<file path="src/rtl/id_ex_operand_stage_if.sv">
// Bundle of ID-side, forwarding-source and EX-side signals around the ID/EX
// operand stage. The pipeline control (master) drives the ID slot, the
// EX/MEM and MEM/WB forwarding sources, hold and flush. The stage (slave)
// returns the stall request and the registered EX slot.
interface id_ex_operand_stage_if #(
    parameter int ADDRESS_WIDTH = 5,
    parameter int DATA_WIDTH    = 32
);
    // ID slot
    logic                     id_valid;
    logic [ADDRESS_WIDTH-1:0] id_rs1;
    logic [ADDRESS_WIDTH-1:0] id_rs2;
    logic                     id_use1;
    logic                     id_use2;
    logic [DATA_WIDTH-1:0]    id_rd1;
    logic [DATA_WIDTH-1:0]    id_rd2;
    logic [ADDRESS_WIDTH-1:0] id_rd;
    logic                     id_reg_write;
    logic                     id_mem_read;
    // forwarding sources
    logic [ADDRESS_WIDTH-1:0] mem_rd;
    logic                     mem_reg_write;
    logic [DATA_WIDTH-1:0]    mem_result;
    logic [ADDRESS_WIDTH-1:0] wb_rd;
    logic                     wb_reg_write;
    logic [DATA_WIDTH-1:0]    wb_result;
    // pipeline control
    logic                     ex_hold;
    logic                     flush;
    logic                     id_stall;
    // EX slot
    logic                     ex_valid;
    logic [ADDRESS_WIDTH-1:0] ex_rs1;
    logic [ADDRESS_WIDTH-1:0] ex_rs2;
    logic [ADDRESS_WIDTH-1:0] ex_rd;
    logic                     ex_reg_write;
    logic                     ex_mem_read;
    logic [DATA_WIDTH-1:0]    ex_op1;
    logic [DATA_WIDTH-1:0]    ex_op2;

    modport master (
        output id_valid, id_rs1, id_rs2, id_use1, id_use2, id_rd1, id_rd2,
               id_rd, id_reg_write, id_mem_read,
               mem_rd, mem_reg_write, mem_result,
               wb_rd, wb_reg_write, wb_result,
               ex_hold, flush,
        input  id_stall, ex_valid, ex_rs1, ex_rs2, ex_rd,
               ex_reg_write, ex_mem_read, ex_op1, ex_op2
    );

    modport slave (
        input  id_valid, id_rs1, id_rs2, id_use1, id_use2, id_rd1, id_rd2,
               id_rd, id_reg_write, id_mem_read,
               mem_rd, mem_reg_write, mem_result,
               wb_rd, wb_reg_write, wb_result,
               ex_hold, flush,
        output id_stall, ex_valid, ex_rs1, ex_rs2, ex_rd,
               ex_reg_write, ex_mem_read, ex_op1, ex_op2
    );
endinterface

</file>
<file path="src/rtl/id_ex_operand_stage.sv">
// ID/EX operand stage: captures register operands with WB bypass, forwards
// EX/MEM and MEM/WB results onto the EX operands, and inserts one bubble on
// a load-use hazard. Flush beats hold, hold beats the load-use bubble.

// One source operand: owns its registered index and value, the capture-time
// WB bypass and the EX-time forwarding mux.
module id_ex_operand_lane #(
    parameter int AW = 5,
    parameter int DW = 32
) (
    input  logic          clk,
    input  logic          rst_n,
    input  logic [AW-1:0] id_rs,
    input  logic [DW-1:0] id_data,
    input  logic [AW-1:0] mem_rd,
    input  logic          mem_reg_write,
    input  logic [DW-1:0] mem_result,
    input  logic [AW-1:0] wb_rd,
    input  logic          wb_reg_write,
    input  logic [DW-1:0] wb_result,
    input  logic          flush,
    input  logic          hold,
    input  logic          load_use,
    output logic [AW-1:0] ex_rs,
    output logic [DW-1:0] ex_op
);
    logic [AW-1:0] rs_q;
    logic [DW-1:0] op_q;
    logic [DW-1:0] cap_op;

    // Regfile writes on the edge, so a same-cycle WB to our source is stale in id_data.
    always_comb begin
        cap_op = id_data;
        if (wb_reg_write && (wb_rd == id_rs) && (id_rs != '0))
            cap_op = wb_result;
    end

    // EX forwarding: x0 is hardwired zero, MEM is younger than WB so it wins.
    always_comb begin
        ex_op = op_q;
        if (rs_q == '0)
            ex_op = '0;
        else if (mem_reg_write && (mem_rd == rs_q))
            ex_op = mem_result;
        else if (wb_reg_write && (wb_rd == rs_q))
            ex_op = wb_result;
    end

    // Operand register; on hold it re-latches the forwarded value so the
    // result survives its producer retiring past WB.
    always_ff @(posedge clk or negedge rst_n) begin
        if (!rst_n) begin
            rs_q <= '0;
            op_q <= '0;
        end else if (flush) begin
            rs_q <= '0;
            op_q <= '0;
        end else if (hold) begin
            op_q <= ex_op;
        end else if (load_use) begin
            rs_q <= '0;
            op_q <= '0;
        end else begin
            rs_q <= id_rs;
            op_q <= cap_op;
        end
    end

    assign ex_rs = rs_q;
endmodule

module id_ex_operand_stage #(
    parameter int ADDRESS_WIDTH = 5,
    parameter int DATA_WIDTH    = 32
) (
    input logic                  clk,
    input logic                  rst_n,
    id_ex_operand_stage_if.slave bus
);
    localparam int AW = ADDRESS_WIDTH;
    localparam int DW = DATA_WIDTH;
    localparam int NUM_OPS = 2;

    typedef struct packed {
        logic          valid;
        logic [AW-1:0] rd;
        logic          reg_write;
        logic          mem_read;
    } ex_ctrl_t;

    ex_ctrl_t ex_q;
    ex_ctrl_t id_ctrl;

    logic [NUM_OPS-1:0][AW-1:0] id_rs;
    logic [NUM_OPS-1:0][DW-1:0] id_data;
    logic [NUM_OPS-1:0]         id_use;
    logic [NUM_OPS-1:0][AW-1:0] ex_rs;
    logic [NUM_OPS-1:0][DW-1:0] ex_op;
    logic [NUM_OPS-1:0]         rs_hit;
    logic                       ex_reg_write;
    logic                       ex_mem_read;
    logic                       load_use;

    assign id_rs   = {bus.id_rs2, bus.id_rs1};
    assign id_data = {bus.id_rd2, bus.id_rd1};
    assign id_use  = {bus.id_use2, bus.id_use1};
    assign id_ctrl = '{valid: bus.id_valid, rd: bus.id_rd,
                       reg_write: bus.id_reg_write, mem_read: bus.id_mem_read};

    // Control bits only mean anything for a valid EX instruction.
    assign ex_reg_write = ex_q.valid & ex_q.reg_write;
    assign ex_mem_read  = ex_q.valid & ex_q.mem_read;

    // Load in EX whose result an ID source needs: its data only exists after MEM.
    always_comb begin
        for (int i = 0; i < NUM_OPS; i++)
            rs_hit[i] = id_use[i] && (id_rs[i] == ex_q.rd);
        load_use = ex_mem_read && (ex_q.rd != '0) && bus.id_valid && (|rs_hit);
    end

    // EX control register, same priority as the operand lanes.
    always_ff @(posedge clk or negedge rst_n) begin
        if (!rst_n)
            ex_q <= '0;
        else if (bus.flush)
            ex_q <= '0;
        else if (bus.ex_hold)
            ex_q <= ex_q;
        else if (load_use)
            ex_q <= '0;
        else
            ex_q <= id_ctrl;
    end

    for (genvar i = 0; i < NUM_OPS; i++) begin : g_op
        id_ex_operand_lane #(.AW(AW), .DW(DW)) u_lane (
            .clk           (clk),
            .rst_n         (rst_n),
            .id_rs         (id_rs[i]),
            .id_data       (id_data[i]),
            .mem_rd        (bus.mem_rd),
            .mem_reg_write (bus.mem_reg_write),
            .mem_result    (bus.mem_result),
            .wb_rd         (bus.wb_rd),
            .wb_reg_write  (bus.wb_reg_write),
            .wb_result     (bus.wb_result),
            .flush         (bus.flush),
            .hold          (bus.ex_hold),
            .load_use      (load_use),
            .ex_rs         (ex_rs[i]),
            .ex_op         (ex_op[i])
        );
    end

    assign bus.id_stall     = !bus.flush && (bus.ex_hold || load_use);
    assign bus.ex_valid     = ex_q.valid;
    assign bus.ex_rd        = ex_q.rd;
    assign bus.ex_reg_write = ex_reg_write;
    assign bus.ex_mem_read  = ex_mem_read;
    assign bus.ex_rs1       = ex_rs[0];
    assign bus.ex_rs2       = ex_rs[1];
    assign bus.ex_op1       = ex_op[0];
    assign bus.ex_op2       = ex_op[1];
endmodule

</file>
<file path="src/flat_wrapper.sv">
// flat-port wrapper written by rule: the top's interface ports become plain ports
module id_ex_operand_stage_flat 
#(
    parameter int ADDRESS_WIDTH = 5,
    parameter int DATA_WIDTH    = 32
)
  (clk, rst_n, bus_id_valid, bus_id_rs1, bus_id_rs2, bus_id_use1, bus_id_use2, bus_id_rd1, bus_id_rd2, bus_id_rd, bus_id_reg_write, bus_id_mem_read, bus_mem_rd, bus_mem_reg_write, bus_mem_result, bus_wb_rd, bus_wb_reg_write, bus_wb_result, bus_ex_hold, bus_flush, bus_id_stall, bus_ex_valid, bus_ex_rs1, bus_ex_rs2, bus_ex_rd, bus_ex_reg_write, bus_ex_mem_read, bus_ex_op1, bus_ex_op2);
  id_ex_operand_stage_if #(.ADDRESS_WIDTH(ADDRESS_WIDTH), .DATA_WIDTH(DATA_WIDTH)) bus_i ();
  input logic clk;
  input logic rst_n;
  input wire logic [$bits(bus_i.id_valid)-1:0] bus_id_valid;
  input wire logic [$bits(bus_i.id_rs1)-1:0] bus_id_rs1;
  input wire logic [$bits(bus_i.id_rs2)-1:0] bus_id_rs2;
  input wire logic [$bits(bus_i.id_use1)-1:0] bus_id_use1;
  input wire logic [$bits(bus_i.id_use2)-1:0] bus_id_use2;
  input wire logic [$bits(bus_i.id_rd1)-1:0] bus_id_rd1;
  input wire logic [$bits(bus_i.id_rd2)-1:0] bus_id_rd2;
  input wire logic [$bits(bus_i.id_rd)-1:0] bus_id_rd;
  input wire logic [$bits(bus_i.id_reg_write)-1:0] bus_id_reg_write;
  input wire logic [$bits(bus_i.id_mem_read)-1:0] bus_id_mem_read;
  input wire logic [$bits(bus_i.mem_rd)-1:0] bus_mem_rd;
  input wire logic [$bits(bus_i.mem_reg_write)-1:0] bus_mem_reg_write;
  input wire logic [$bits(bus_i.mem_result)-1:0] bus_mem_result;
  input wire logic [$bits(bus_i.wb_rd)-1:0] bus_wb_rd;
  input wire logic [$bits(bus_i.wb_reg_write)-1:0] bus_wb_reg_write;
  input wire logic [$bits(bus_i.wb_result)-1:0] bus_wb_result;
  input wire logic [$bits(bus_i.ex_hold)-1:0] bus_ex_hold;
  input wire logic [$bits(bus_i.flush)-1:0] bus_flush;
  output wire logic [$bits(bus_i.id_stall)-1:0] bus_id_stall;
  output wire logic [$bits(bus_i.ex_valid)-1:0] bus_ex_valid;
  output wire logic [$bits(bus_i.ex_rs1)-1:0] bus_ex_rs1;
  output wire logic [$bits(bus_i.ex_rs2)-1:0] bus_ex_rs2;
  output wire logic [$bits(bus_i.ex_rd)-1:0] bus_ex_rd;
  output wire logic [$bits(bus_i.ex_reg_write)-1:0] bus_ex_reg_write;
  output wire logic [$bits(bus_i.ex_mem_read)-1:0] bus_ex_mem_read;
  output wire logic [$bits(bus_i.ex_op1)-1:0] bus_ex_op1;
  output wire logic [$bits(bus_i.ex_op2)-1:0] bus_ex_op2;
  assign bus_i.id_valid = bus_id_valid;
  assign bus_i.id_rs1 = bus_id_rs1;
  assign bus_i.id_rs2 = bus_id_rs2;
  assign bus_i.id_use1 = bus_id_use1;
  assign bus_i.id_use2 = bus_id_use2;
  assign bus_i.id_rd1 = bus_id_rd1;
  assign bus_i.id_rd2 = bus_id_rd2;
  assign bus_i.id_rd = bus_id_rd;
  assign bus_i.id_reg_write = bus_id_reg_write;
  assign bus_i.id_mem_read = bus_id_mem_read;
  assign bus_i.mem_rd = bus_mem_rd;
  assign bus_i.mem_reg_write = bus_mem_reg_write;
  assign bus_i.mem_result = bus_mem_result;
  assign bus_i.wb_rd = bus_wb_rd;
  assign bus_i.wb_reg_write = bus_wb_reg_write;
  assign bus_i.wb_result = bus_wb_result;
  assign bus_i.ex_hold = bus_ex_hold;
  assign bus_i.flush = bus_flush;
  assign bus_id_stall = bus_i.id_stall;
  assign bus_ex_valid = bus_i.ex_valid;
  assign bus_ex_rs1 = bus_i.ex_rs1;
  assign bus_ex_rs2 = bus_i.ex_rs2;
  assign bus_ex_rd = bus_i.ex_rd;
  assign bus_ex_reg_write = bus_i.ex_reg_write;
  assign bus_ex_mem_read = bus_i.ex_mem_read;
  assign bus_ex_op1 = bus_i.ex_op1;
  assign bus_ex_op2 = bus_i.ex_op2;
  id_ex_operand_stage #(.ADDRESS_WIDTH(ADDRESS_WIDTH), .DATA_WIDTH(DATA_WIDTH)) u_core (.clk(clk), .rst_n(rst_n), .bus(bus_i));
endmodule
</file>
<file path="config.mk">
export PLATFORM = asap7
export DESIGN_NAME = id_ex_operand_stage_flat
export DESIGN_NICKNAME = d
export VERILOG_FILES = /design/src/rtl/id_ex_operand_stage_if.sv /design/src/rtl/id_ex_operand_stage.sv /design/src/flat_wrapper.sv
export SDC_FILE = /design/constraint.sdc
export NUM_CORES = 1
export LEC_CHECK = 0
export BUFFER_PORTS_ARGS = -buffer_cell BUFx4_ASAP7_75t_R
export CORE_MARGIN = 1
export CORE_UTILIZATION = 58
export CORNER = TC
export DETAILED_ROUTE_END_ITERATION = 10
export MAX_ROUTING_LAYER = M5
export PLACE_DENSITY = 0.88
export SLEW_MARGIN = 20
export SYNTH_ARGS = -nofsm -noshare
export SYNTH_HDL_FRONTEND = slang
export SYNTH_SLANG_ARGS = --single-unit
</file>
<file path="constraint.sdc">
# times in ps, capacitances in fF
create_clock -name clk -period 702 [get_ports clk]
set_input_delay 140.4 -clock clk [delete_from_list [all_inputs] [get_ports clk]]
set_output_delay 140.4 -clock clk [all_outputs]
set_load 3 [all_outputs]
</file>
---- Yosys cells after proc, flatten, opt, wreduce, memory -nomap -nowiden ----
Cells that the tools add are included.
word-level totals
  output and inout bits ................... 83
  register bits ........................... 82
  logic and storage cells ................. 64
cells by class
  eq/ne operators ......................... 9
  bitwise operators ....................... 2
  multiplexer cells ....................... 23
  reductions and logical operators ........ 22
operators by type and width
  kind                  count
  $mux W32              14
  $eq A5 B5 Y1          8
  $mux W5               6
  $mux W8               3
  $reduce_bool A5 Y1    3
  $logic_and A1 B1 Y1   14
  $logic_not A5 Y1      2
  $and A1 B1 Y1         2
  $ne A2 B1 Y1 const B  1
  $reduce_or A2 Y1      1
  $logic_not A1 Y1      1
  $logic_or A1 B1 Y1    1

---- Logic depth before layout (Yosys ltp) ----
Gate-level depths: netlist of the first run.
  depth after elaboration ................. 7
  depth in mapped cells ................... 8
  gate-level depth less buffers ........... 5

---- Cells and area by module ----
A second synthesis of the first run with hierarchy kept.
second synthesis, totals
  cell total of the unflattened synthesis .. 913
  area, all modules ....................... 110.400 sq um
by module, submodules not included
  module               seq. area each (sq um)  cells each  instances  area each (sq um)
  id_ex_operand_lane   14.026                  413         2          49.995
  id_ex_operand_stage  3.033                   87          1          10.410

---- Worst setup path after synthesis of the first run ----
OpenSTA, ideal clock, no wires.
  kind .................................... input port to output port
  start ................................... input bus_wb_rd[2]
  end ..................................... output bus_ex_op1[10]
  setup slack ............................. 196.1 ps
  path buffers ............................ 3
  arrival ................................. 365.5 ps
  data required time ...................... 561.6 ps
  stages on the path ...................... 8
  cell sequence ........................... BUFx3 -> XNOR2x1 -> OR5x1 -> BUFx6f -> BUFx2 -> OAI21x1 -> AO21x1 -> AND3x1
between the ends
  word-level cells in the longest chain between the ends .. 5
RTL lines
  what                 line                       text
  start, declared      flat_wrapper.sv:24         input wire logic [$bits(bus_i.wb_rd)-1:0] bus_wb_rd;
  $eq A5 B5 Y1         id_ex_operand_stage.sv:45  else if (wb_reg_write && (wb_rd == rs_q))
  $logic_and A1 B1 Y1  id_ex_operand_stage.sv:45
  $mux W32             id_ex_operand_stage.sv:45
  $mux W32             id_ex_operand_stage.sv:43  else if (mem_reg_write && (mem_rd == rs_q))
  $mux W32             id_ex_operand_stage.sv:41  if (rs_q == '0)
  end, declared        flat_wrapper.sv:36         output wire logic [$bits(bus_i.ex_op1)-1:0] bus_ex_op1;
No other way between the ends.

---- Worst setup path in the final report of the first run ----
  start ................................... input bus_wb_rd[1]
  end ..................................... output bus_ex_op2[15]
between the ends
  word-level cells in the longest chain between the ends .. 5
RTL lines
  what                 line                       text
  $eq A5 B5 Y1         id_ex_operand_stage.sv:45
  $logic_and A1 B1 Y1  id_ex_operand_stage.sv:45
  $mux W32             id_ex_operand_stage.sv:45
  $mux W32             id_ex_operand_stage.sv:43
  $mux W32             id_ex_operand_stage.sv:41
  end, declared        flat_wrapper.sv:37         output wire logic [$bits(bus_i.ex_op2)-1:0] bus_ex_op2;
No other way between the ends.

==> reports/metrics.yaml, run 1 <==
setup_path:
  cp_max_fo: 60
  criticalPathCategory: "in2out"
  critPathSlowestCell: "OR3x1"
  crit_required_ps: 562
  cp-start-kind: "input port"
  cpMostUsedCell: "BUFx4"
  slowest_delay_ps: 54
  path_cells: "BUFx4, XNOR2x2, OR4x1, BUFx6f, OR3x1, AO31x2, AND2x2, BUFx4"
  worstPathArrival_ps: 449
  end_kind: "output pin"
place:
  portBuffers: 246
  hpwl_um: 2320
  place_ws_ps: 125
  dpl_cell_area_um2: 132
  gp_congestion: 0.675
  dp.cells: 1172
floorplan:
  core_region_area_um2: 179
  initial_utilization_pct: 59.6
  num_rows: 49
  ioPinCount: 247
  dieArea_um2: 242
  die_h_um: 15.5
  die_w_um: 15.5
layout:
  drive_gt1_share_pct: 39.4
  finalInstanceArea_um2: 134
  final_cells: 1190
  area_growth_pct: 26.3
  multi_input_area_um2: 66.4
  seq_area_um2: 31.1
  insertedDiodeCount: 0
  num-fill-cells: 930
  final_cell_mix: "BUFx4, AND3x1, AO21x1"
  nNetsFinal: 1251
  final_common_cell: "BUFx4"
route:
  ant_nets: 0
  wl_per_cell_um: 2.76
  finalWirelength_um: 3280
  first_pass_iters: 6
  wl_m2_um: 954
  vias: 10200
  drtIter0Drc: 393
  wl_m3_um: 1570
  vias_per_cell: 8.55
  drc: 0
  wl_m4_um: 574
yosys:
  synth_cell_types: 33
  synthAdderAreaFrac_pct: 0
  ys_ff_latch: 82
  syn_area_um2: 106
  yosys.area_share.simple_pct: 25.0
  synth_comb_area_leader: "compound AO/OA/AOI/OAI gates"
  ys_warn_count: 1
  avgSynthCellArea_um2: 0.129
  synth_xor_xnor_area_share_pct: 5.45
  synth-async-reset-ratio_pct: 100
  ys_seq_area_share_pct: 29.2
  synth_ff_type: "DFFASRHQNx1"
  syn_inst: 827
  synth_compound_area_share_pct: 31.9
clock_network:
  cts_root_buf: "BUFx4"
  cts_made_buffers: 9
  cts.sinks: 82
  post_cts_resized: 0
  htreeDepth: 3
  clkTransAtPathRegs_ps: 26
  insertion_delay_ps: 67
  cts_buffer_depth: 2
  cts_hold_buffers: 0
  cts_tree: "built"
  cts_setup_buffers: 0
timing:
  holdWs_ps: 79.7
  final_hold_viol_count: 0
  slew_viol_final: 0
  tightest_slew_ps: 250
  finalCritPeriodShare_pct: 84.0
  max_freq_mhz: 1700
  setup_tns_ps: 0
  slew_headroom_pct: 21.9
  finalCriticalPeriod_ps: 590
  fin_ws_ps: 112
  setup_viol: 0
  skew_ps: 5.35
  rsz0062_at_grt: "no"
global_route:
  grt_pass1_wl_um: 4890
  grt_pass1_vias: 8944
  grt_overflow: 0
  grtUsageTotal_pct: 20.7
  grt_max_degree: 83
power:
  p_int_uw: 220
  peakVddDrop_v: 0.00103
  swShare_pct: 38.8
  power.switching_uw: 139
  seq_power_share_pct: 29.5
  power_frac_clock_pct: 25.2
  p_leak_nw: 114
  powerDensity_nw_per_um2: 2670
  combPwrFrac_pct: 45.3
run_status:
  status: "completed"
hold_path:
  hold_class: "reg2reg"
job:
  cap_violations: 0
-- registers in the layout, summed over array words and instances, names as in the netlist --
| name | flops |
|---|---|
| u_core.bus.ex_rd | 5 |
| u_core.g_op.u_lane.op_q | 64 |
| u_core.g_op.u_lane.ex_rs | 10 |
| u_core.bus.ex_valid | 1 |
| u_core.ex_q | 2 |
-- synthesized netlist by cell type (8+ instances only) --
cell type | count | share of area, %
AND3x1 | 131 | 11
AO21x1 | 97 | 8.0
AO32x1 | 84 | 9.2
DFFASRHQNx1 | 82 | 29
BUFx2 | 81 | 5.5
OR3x1 | 60 | 4.9
OAI21x1 | 59 | 6.5
AND2x2 | 42 | 3.5
OR2x2 | 36 | 3.0
AO31x2 | 30 | 6.6
INVx1 | 27 | 1.1
XOR2x2 | 21 | 3.2
XNOR2x2 | 13 | 2.0
BUFx3 | 9 | 0.74
NAND2x1 | 8 | 0.66
-- per-layer routing --
metal / track usage, % / vias up / share of wire [%]
M7: - / - / 0
M6: - / 0 / 0
M5: 5.96 / 0 / 5.7
M4: 5.84 / 198 / 17
M3: 31.1 / 1232 / 48
M2: 35.1 / 5224 / 29
M1: - / 3520 / -
-- power by group through the flow --
| stage | logic (mW) | clock network, mW | registers [mW] |
|---|---|---|---|
| floorplan | 0.104 | 0 | 0.108 |
| global placement | 0.158 | 0 | 0.108 |
| detailed placement | 0.160 | 0 | 0.109 |
| CTS | 0.160 | 0.0902 | 0.106 |
| global route | 0.167 | 0.0945 | 0.106 |
| finish | 0.163 | 0.0902 | 0.106 |
-- logic make-up after synthesis --
kind of cell	after synthesis
simple gates	299
compound gates	284
buf+inv	125
flops	82
xor+xnor	36
other cells	1
-- worst paths after layout --
kind	startpoint	endpoint	slack (ps)	cells after the start
setup / recovery	bus_wb_rd[1]	bus_ex_op2[15]	112	8
hold / removal	u_core.ex_q[0]$_DFFE_PN0P_	u_core.ex_q[0]$_DFFE_PN0P_	80	2
setup reg to reg	u_core.g_op[1].u_lane.ex_rs[0]$_DFFE_PN0P_	u_core.g_op[1].u_lane.op_q[25]$_DFF_PN0_	330	6
hold reg to reg	u_core.ex_q[0]$_DFFE_PN0P_	u_core.ex_q[0]$_DFFE_PN0P_	80	2
max in group asynchronous	rst_n	u_core.g_op[1].u_lane.op_q[23]$_DFF_PN0_	536	1
min in group asynchronous	rst_n	u_core.g_op[0].u_lane.op_q[5]$_DFF_PN0_	96	1
-- cell type report --
class | count | share of cell area [%]
clock buffer | 13 | 1.10
clock inverter | 3 | 0.184
tap | 98 | 2.13
tie | 82 | 2.67
inverter | 27 | 0.879
timing repair buffer | 266 | 20.5
multi-input combinational | 619 | 49.4
sequential | 82 | 23.1
-- critical path, delay by kind of cell --
family	cells	cell delay (ps)
AO/OA/AOI/OAI	1	23
XOR/XNOR	1	38
buffers and inverters	3	89
AND/OR/NAND/NOR	3	111
-- stage by stage --
step           utilization, %  power [mW]
2_1_floorplan               -       0.212
3_3_place_gp             73.8       0.266
3_5_place_dp             74.0       0.268
4_1_cts                  74.9       0.356
5_1_grt                  75.2       0.368
6_report                 75.2       0.359
No activity file was read; power rests on OpenSTA's default activity.
==> inputs of run 2 (changes only) <==
--- a/config.mk
+++ b/config.mk
@@ -7,11 +7,11 @@
 export LEC_CHECK = 0
 export BUFFER_PORTS_ARGS = -buffer_cell BUFx4_ASAP7_75t_R
 export CORE_MARGIN = 1
-export CORE_UTILIZATION = 58
+export CORE_UTILIZATION = 49
 export CORNER = TC
 export DETAILED_ROUTE_END_ITERATION = 10
 export MAX_ROUTING_LAYER = M5
-export PLACE_DENSITY = 0.88
+export PLACE_DENSITY = 0.8
 export SLEW_MARGIN = 20
 export SYNTH_ARGS = -nofsm -noshare
 export SYNTH_HDL_FRONTEND = slang
==> constraint.sdc (replaced) <==
# times in ps, capacitances in fF
create_clock -name clk -period 520 [get_ports clk]
set_input_delay 104 -clock clk [delete_from_list [all_inputs] [get_ports clk]]
set_output_delay 104 -clock clk [all_outputs]
set_load 3 [all_outputs]
==> reports/metrics.yaml, run 2 (synthesis gave the netlist of run 1 again) <==
setup_path:
  cp_num_buf_inv: 2  # -1
  worstPathArrival_ps: 405  # -44 ps
  crit_family: "simple AND/OR/NAND/NOR gates"
  path_cells: "XNOR2x2, OR4x1, BUFx6f, OR3x1, AO31x2, AND2x2, BUFx4"
  criticalPathCategory: "reg2out"
  cp.depth: 7  # -1
  cp-start-kind: "flop"
  crit_required_ps: 416  # -146 ps
  slowest_delay_ps: 82  # +29 ps
  critPathSlowestCell: "DFFASRHQNx1"
  cp_max_fo: 43  # -28%
  rr_worst_depth: 6  # unchanged
  end_kind: "output pin"
route:
  wl_m2_um: 1060  # +11%
  first_pass_iters: 4  # -2
  drc: 0  # unchanged
  vias_per_cell: 8.40  # -1.8%
  vias: 10100  # -0.86%
  wl_per_cell_um: 2.77  # +0.32%
  wl_m4_um: 482  # -16%
  finalWirelength_um: 3320  # +1.2%
  wl_m3_um: 1570  # about the same
  ant_nets: 0  # unchanged
  drtIter0Drc: 365  # -7.1%
power:
  p_total_uw: 475  # +33%
  p_leak_nw: 115  # +0.94%
  powerDensity_nw_per_um2: 3520  # +32%
  peakVddDrop_v: 0.00126  # +22%
place:
  dpl_cell_area_um2: 133  # +0.55%
  place_ws_ps: 37.2  # -87.5 ps
  hpwl_um: 2420  # +4.5%
  gp_congestion: 0.676  # +0.22%
  portBuffers: 246  # unchanged
floorplan:
  core_region_area_um2: 214  # +20%
  die_w_um: 16.7  # +7.7%
  die_h_um: 16.7  # +7.7%
  ioPinCount: 247  # unchanged
  dieArea_um2: 280  # +16%
  initial_utilization_pct: 49.7  # -9.9 points
  num_rows: 54  # +10%
layout:
  seq_area_um2: 31.1  # unchanged
  finalInstanceArea_um2: 135  # +0.56%
  area_growth_pct: 27.0
  final_cell_mix: "BUFx4, AND3x1, AO21x1"
  final_common_cell: "BUFx4"
  nNetsFinal: 1254  # +0.24%
  num-fill-cells: 1158  # +25%
  multi_input_area_um2: 66.5  # about the same
  top_register: "u_core.g_op.u_lane.op_q"
  drive_gt1_share_pct: 39.4  # +0.055 points
  largest_register_ffs: 64  # unchanged
  insertedDiodeCount: 0  # unchanged
hold_path:
  hold_class: "in2async"
clock_network:
  cts_tree: "built"
  cts_root_buf: "BUFx4"
  cts_buffer_depth: 2  # unchanged
  insertion_delay_ps: 65  # -2 ps
  cts_made_buffers: 9  # unchanged
  htreeDepth: 3  # unchanged
  cts_setup_buffers: 0  # unchanged
  cts.sinks: 82  # unchanged
  clkTransAtPathRegs_ps: 25  # about the same
timing:
  rsz0062_at_grt: "no"
  slew_viol_final: 0  # unchanged
  slew_headroom_pct: 51.8  # +30 points
  final_hold_viol_count: 0  # unchanged
  setup_tns_ps: 0  # unchanged
  finalCriticalPeriod_ps: 509
  skew_ps: 4.15  # -1.21 ps
  setup_viol: 0  # unchanged
  finalCritPeriodShare_pct: 98.0
  max_freq_mhz: 1960
  tightest_slew_ps: 154  # -95.9 ps
  fin_ws_ps: 10.6  # -102 ps
run_status:
  status: "completed"
global_route:
  grtUsageTotal_pct: 18.0  # -2.7 points
  grt_overflow: 0  # unchanged
  grt_pass1_wl_um: 4940  # +1.1%
  grt_pass1_vias: 9007  # +0.70%
  grt_max_degree: 83  # unchanged
job:
  cap_violations: 0  # unchanged
==> run 2: area by class of cell <==
cell class / count / share of cell area (%)
well taps: 108 / 2.33
repair buffers: 269 / 20.8
tie cells: 82 / 2.65
clock inverters: 2 / 0.108
flip-flops and latches: 82 / 23.0
inverters: 27 / 0.874
multi-input cells: 619 / 49.2
clock buffers: 12 / 1.01
==> run 2: worst register-to-register path, stage delays in order, from the launching register on <==
cell and delay [ps]:
DFFASRHQNx1 79, XOR2x2 42, AND5x1 44, AOI22x1 14, OA211x2 66, BUFx6f 59
AO32x1 52
==> run 2: metal layers <==
| metal | global-route usage [%] | part of all wire (%) | vias up |
|---|---|---|---|
| M3 | 26.8 | 47 | 994 |
| M4 | 5.02 | 15 | 176 |
| M1 | - | - | 3523 |
| M7 | - | 0 | - |
| M6 | - | 0 | 0 |
| M2 | 30.4 | 32 | 5393 |
| M5 | 5.75 | 6.3 | 0 |
==> run 2: metrics by stage <==
stage / utilization, % / cells / hold slack (ps)
2_1_floorplan: - / 908 / 75.8
3_3_place_gp: 62.0 / 1185 / 78.4
3_5_place_dp: 62.0 / 1185 / 80.1
6_report: 63.1 / 1201 / 32.1
5_1_grt: 63.1 / 1201 / 26.0
4_1_cts: 62.7 / 1199 / 61.1
==> run 2: path summary, 6_finish.rpt <==
kind	startpoint	end	slack, ps
worst max register to register	u_core.bus.ex_rd[1]$_DFFE_PN0P_	u_core.g_op[1].u_lane.op_q[27]$_DFF_PN0_	157
worst min register to register	u_core.ex_q[1]$_DFFE_PN0P_	u_core.ex_q[1]$_DFFE_PN0P_	79
min in group clk	bus_id_mem_read	u_core.ex_q[0]$_DFFE_PN0P_	63
worst min-delay path	rst_n	u_core.g_op[0].u_lane.op_q[4]$_DFF_PN0_	32
worst max-delay path	u_core.g_op[1].u_lane.ex_rs[1]$_DFFE_PN0P_	bus_ex_op2[30]	11
max in group asynchronous	rst_n	u_core.g_op[1].u_lane.op_q[21]$_DFF_PN0_	387
==> run 2: timing repair <==
item,4_1_cts,5_1_grt
hold buffers,0,0
setup endpoints to repair,0,2
gates resized for setup,0,1
==> run 2: power by group <==
group / internal [mW] / leakage (nW) / switching [mW]
sequential: 0.134 / 12.6 / 0.00861
combinational: 0.109 / 101 / 0.110
clock: 0.0491 / 1.84 / 0.0646
==> inputs of run 3 (changes only) <==
--- a/config.mk
+++ b/config.mk
@@ -11,8 +11,9 @@
 export CORNER = TC
 export DETAILED_ROUTE_END_ITERATION = 10
 export MAX_ROUTING_LAYER = M5
-export PLACE_DENSITY = 0.8
-export SLEW_MARGIN = 20
+export PLACE_DENSITY_LB_ADDON = 0.08
+export SETUP_SLACK_MARGIN = 40.0
+export SLEW_MARGIN = 25
 export SYNTH_ARGS = -nofsm -noshare
 export SYNTH_HDL_FRONTEND = slang
 export SYNTH_SLANG_ARGS = --single-unit
==> reports/metrics.yaml, run 3 (synthesis gave the netlist of run 1 again) <==
run_status:
  status: "completed"
setup_path:
  worstPathArrival_ps: 387  # -18 ps
  r2r-end: "u_core.g_op[0].u_lane.op_q[30]$_DFF_PN0_"
  crit_required_ps: 416  # about the same
  reg2reg_from: "u_core.g_op[0].u_lane.ex_rs[1]$_DFFE_PN0P_"
  rr_worst_depth: 5  # -1
  end_kind: "output pin"
  cp_max_fo: 20  # -53%
  criticalPathCategory: "reg2out"
  cp-start-kind: "flop"
  regToRegSetupSlack_ps: 134  # -23 ps
hold_path:
  hold_class: "in2async"
timing:
  skew_ps: 5.85  # +1.70 ps
  rsz0062_at_grt: "yes"
  setup_viol: 0  # unchanged
  fin_ws_ps: 28.5  # +17.9 ps
  setup_tns_ps: 0  # unchanged
  slew_viol_final: 0  # unchanged
  finalCriticalPeriod_ps: 491  # -17.9 ps
  slew_headroom_pct: 51.5  # -0.32 points
  final_hold_viol_count: 0  # unchanged
  finalCritPeriodShare_pct: 94.5  # -3.5 points
  max_freq_mhz: 2030  # +3.7%
  holdWs_ps: 30.9  # -1.22 ps
  tightest_slew_ps: 155  # +1.01 ps
floorplan:
  die_w_um: 16.7  # unchanged
  die_h_um: 16.7  # unchanged
  dieArea_um2: 280  # unchanged
  num_rows: 54  # unchanged
  core_region_area_um2: 214  # unchanged
  ioPinCount: 247  # unchanged
  initial_utilization_pct: 49.7  # unchanged
route:
  wl_per_cell_um: 2.84  # +2.8%
  ant_nets: 0  # unchanged
  vias_per_cell: 8.37  # -0.34%
  finalWirelength_um: 3500  # +5.4%
  first_pass_iters: 4  # unchanged
  drtIter0Drc: 403  # +10%
  vias: 10300  # +2.2%
  drc: 0  # unchanged
clock_network:
  cts_root_buf: "BUFx4"
  cts.sinks: 82  # unchanged
  insertion_delay_ps: 66  # +2 ps
  htreeDepth: 3  # unchanged
  clkTransAtPathRegs_ps: 28  # +3 ps
  cts_tree: "built"
  cts_made_buffers: 9  # unchanged
  cts_hold_buffers: 0  # unchanged
  cts_buffer_depth: 2  # unchanged
power:
  peakVddDrop_v: 0.00135  # +7.1%
  powerDensity_nw_per_um2: 3400  # -3.3%
  p_leak_nw: 127  # +10%
  p_total_uw: 477  # +0.36%
global_route:
  grt_overflow: 0  # unchanged
  grt_max_degree: 83  # unchanged
  grtUsageTotal_pct: 18.6  # +0.63 points
  grt_pass1_vias: 9148  # +1.6%
  grt_pass1_wl_um: 5070  # +2.7%
layout:
  final_cell_mix: "BUFx4, AND3x1, AO21x1"
  insertedDiodeCount: 0  # unchanged
  area_growth_pct: 31.7
  top_register: "u_core.g_op.u_lane.op_q"
  drive_gt1_share_pct: 41.7  # +2.2 points
  nNetsFinal: 1285  # +2.5%
  postLayoutCoreUtil_pct: 65.5  # +2.4 points
  largest_register_ffs: 64  # unchanged
  final_common_cell: "BUFx4"
place:
  portBuffers: 246  # unchanged
  place_ws_ps: 37.4  # +0.139 ps
  hpwl_um: 2340  # -3.3%
  gp_congestion: 0.622  # -8.0%
job:
  cap_violations: 0  # unchanged
-- run 3: cell count changes in the layout (fill, tap and decap cells not counted), moves of 3 or more --
cell and change:
AND2x2 -6, BUFx12f +3, BUFx10 +3, BUFx6f +8, BUFx4f +5, BUFx4 -6
AND2x4 +6, BUFx3 +13
-- run 3: final cells by class --
class | instances | area (µm²)
clock buffers | 10 | 0.991
clock inverters | 3 | 0.233
fillers | 1262 | 74.0
inverters | 27 | 1.18
multi-input cells | 620 | 67.2
flip-flops and latches | 82 | 31.1
well taps | 108 | 3.15
tie cells | 82 | 3.59
repair buffers | 299 | 32.8
-- run 3: timing repair --
action / CTS / global route
resized for setup: 27 / 46
gates cloned: 4 / 7
endpoints found under the setup margin: 63 / 64
pin swaps: 0 / 16
setup buffers: 10 / 6
-- run 3: report_power, final --
group / leakage (nW) / internal (mW) / total [mW] / switching (mW)
Combinational: 113 / 0.118 / 0.234 / 0.116
Sequential: 12.6 / 0.134 / 0.142 / 0.00770
Clock: 1.40 / 0.0357 / 0.101 / 0.0654
-- run 3: how the worst max path moves through the flow --
stage                                                     from              to  depth (start not counted)
floorplan                                         bus_wb_rd[2]  bus_ex_op1[10]                          8
global placement                                  bus_wb_rd[3]  bus_ex_op2[24]                          8
detailed placement                                bus_wb_rd[3]  bus_ex_op2[25]                          8
CTS                 u_core.g_op[1].u_lane.ex_rs[4]$_DFFE_PN0P_  bus_ex_op2[25]                          7
global route        u_core.g_op[1].u_lane.ex_rs[4]$_DFFE_PN0P_  bus_ex_op2[18]                          8
finish              u_core.g_op[0].u_lane.ex_rs[1]$_DFFE_PN0P_   bus_ex_op1[6]                          8
-- run 3: per-stage QoR --
step / area [µm²] / std cells
floorplan: 110 / 908
global placement: 133 / 1189
detailed placement: 133 / 1189
CTS: 136 / 1216
global route: 140 / 1231
finish: 140 / 1231
-- run 3: critical path, cell delays in order, from the launching register on --
cell         delay [ps]
DFFASRHQNx1          80
BUFx3                30
XOR2x2               32
AND4x2               49
NAND2x2              18
BUFx6f               29
OR2x2                29
AND3x1               19
BUFx4                30
-- run 3: routing by layer --
layer | vias to the layer above | global-route usage, % | part of all wire [%] | wire [µm]
M7 | - | - | 0 | 0
M6 | 0 | - | 0 | 0
M5 | 0 | 4.72 | 4.7 | 164
M4 | 154 | 4.24 | 15 | 509
M3 | 1041 | 27.8 | 47 | 1650
M2 | 5522 | 33.4 | 34 | 1180
M1 | 3586 | - | - | -
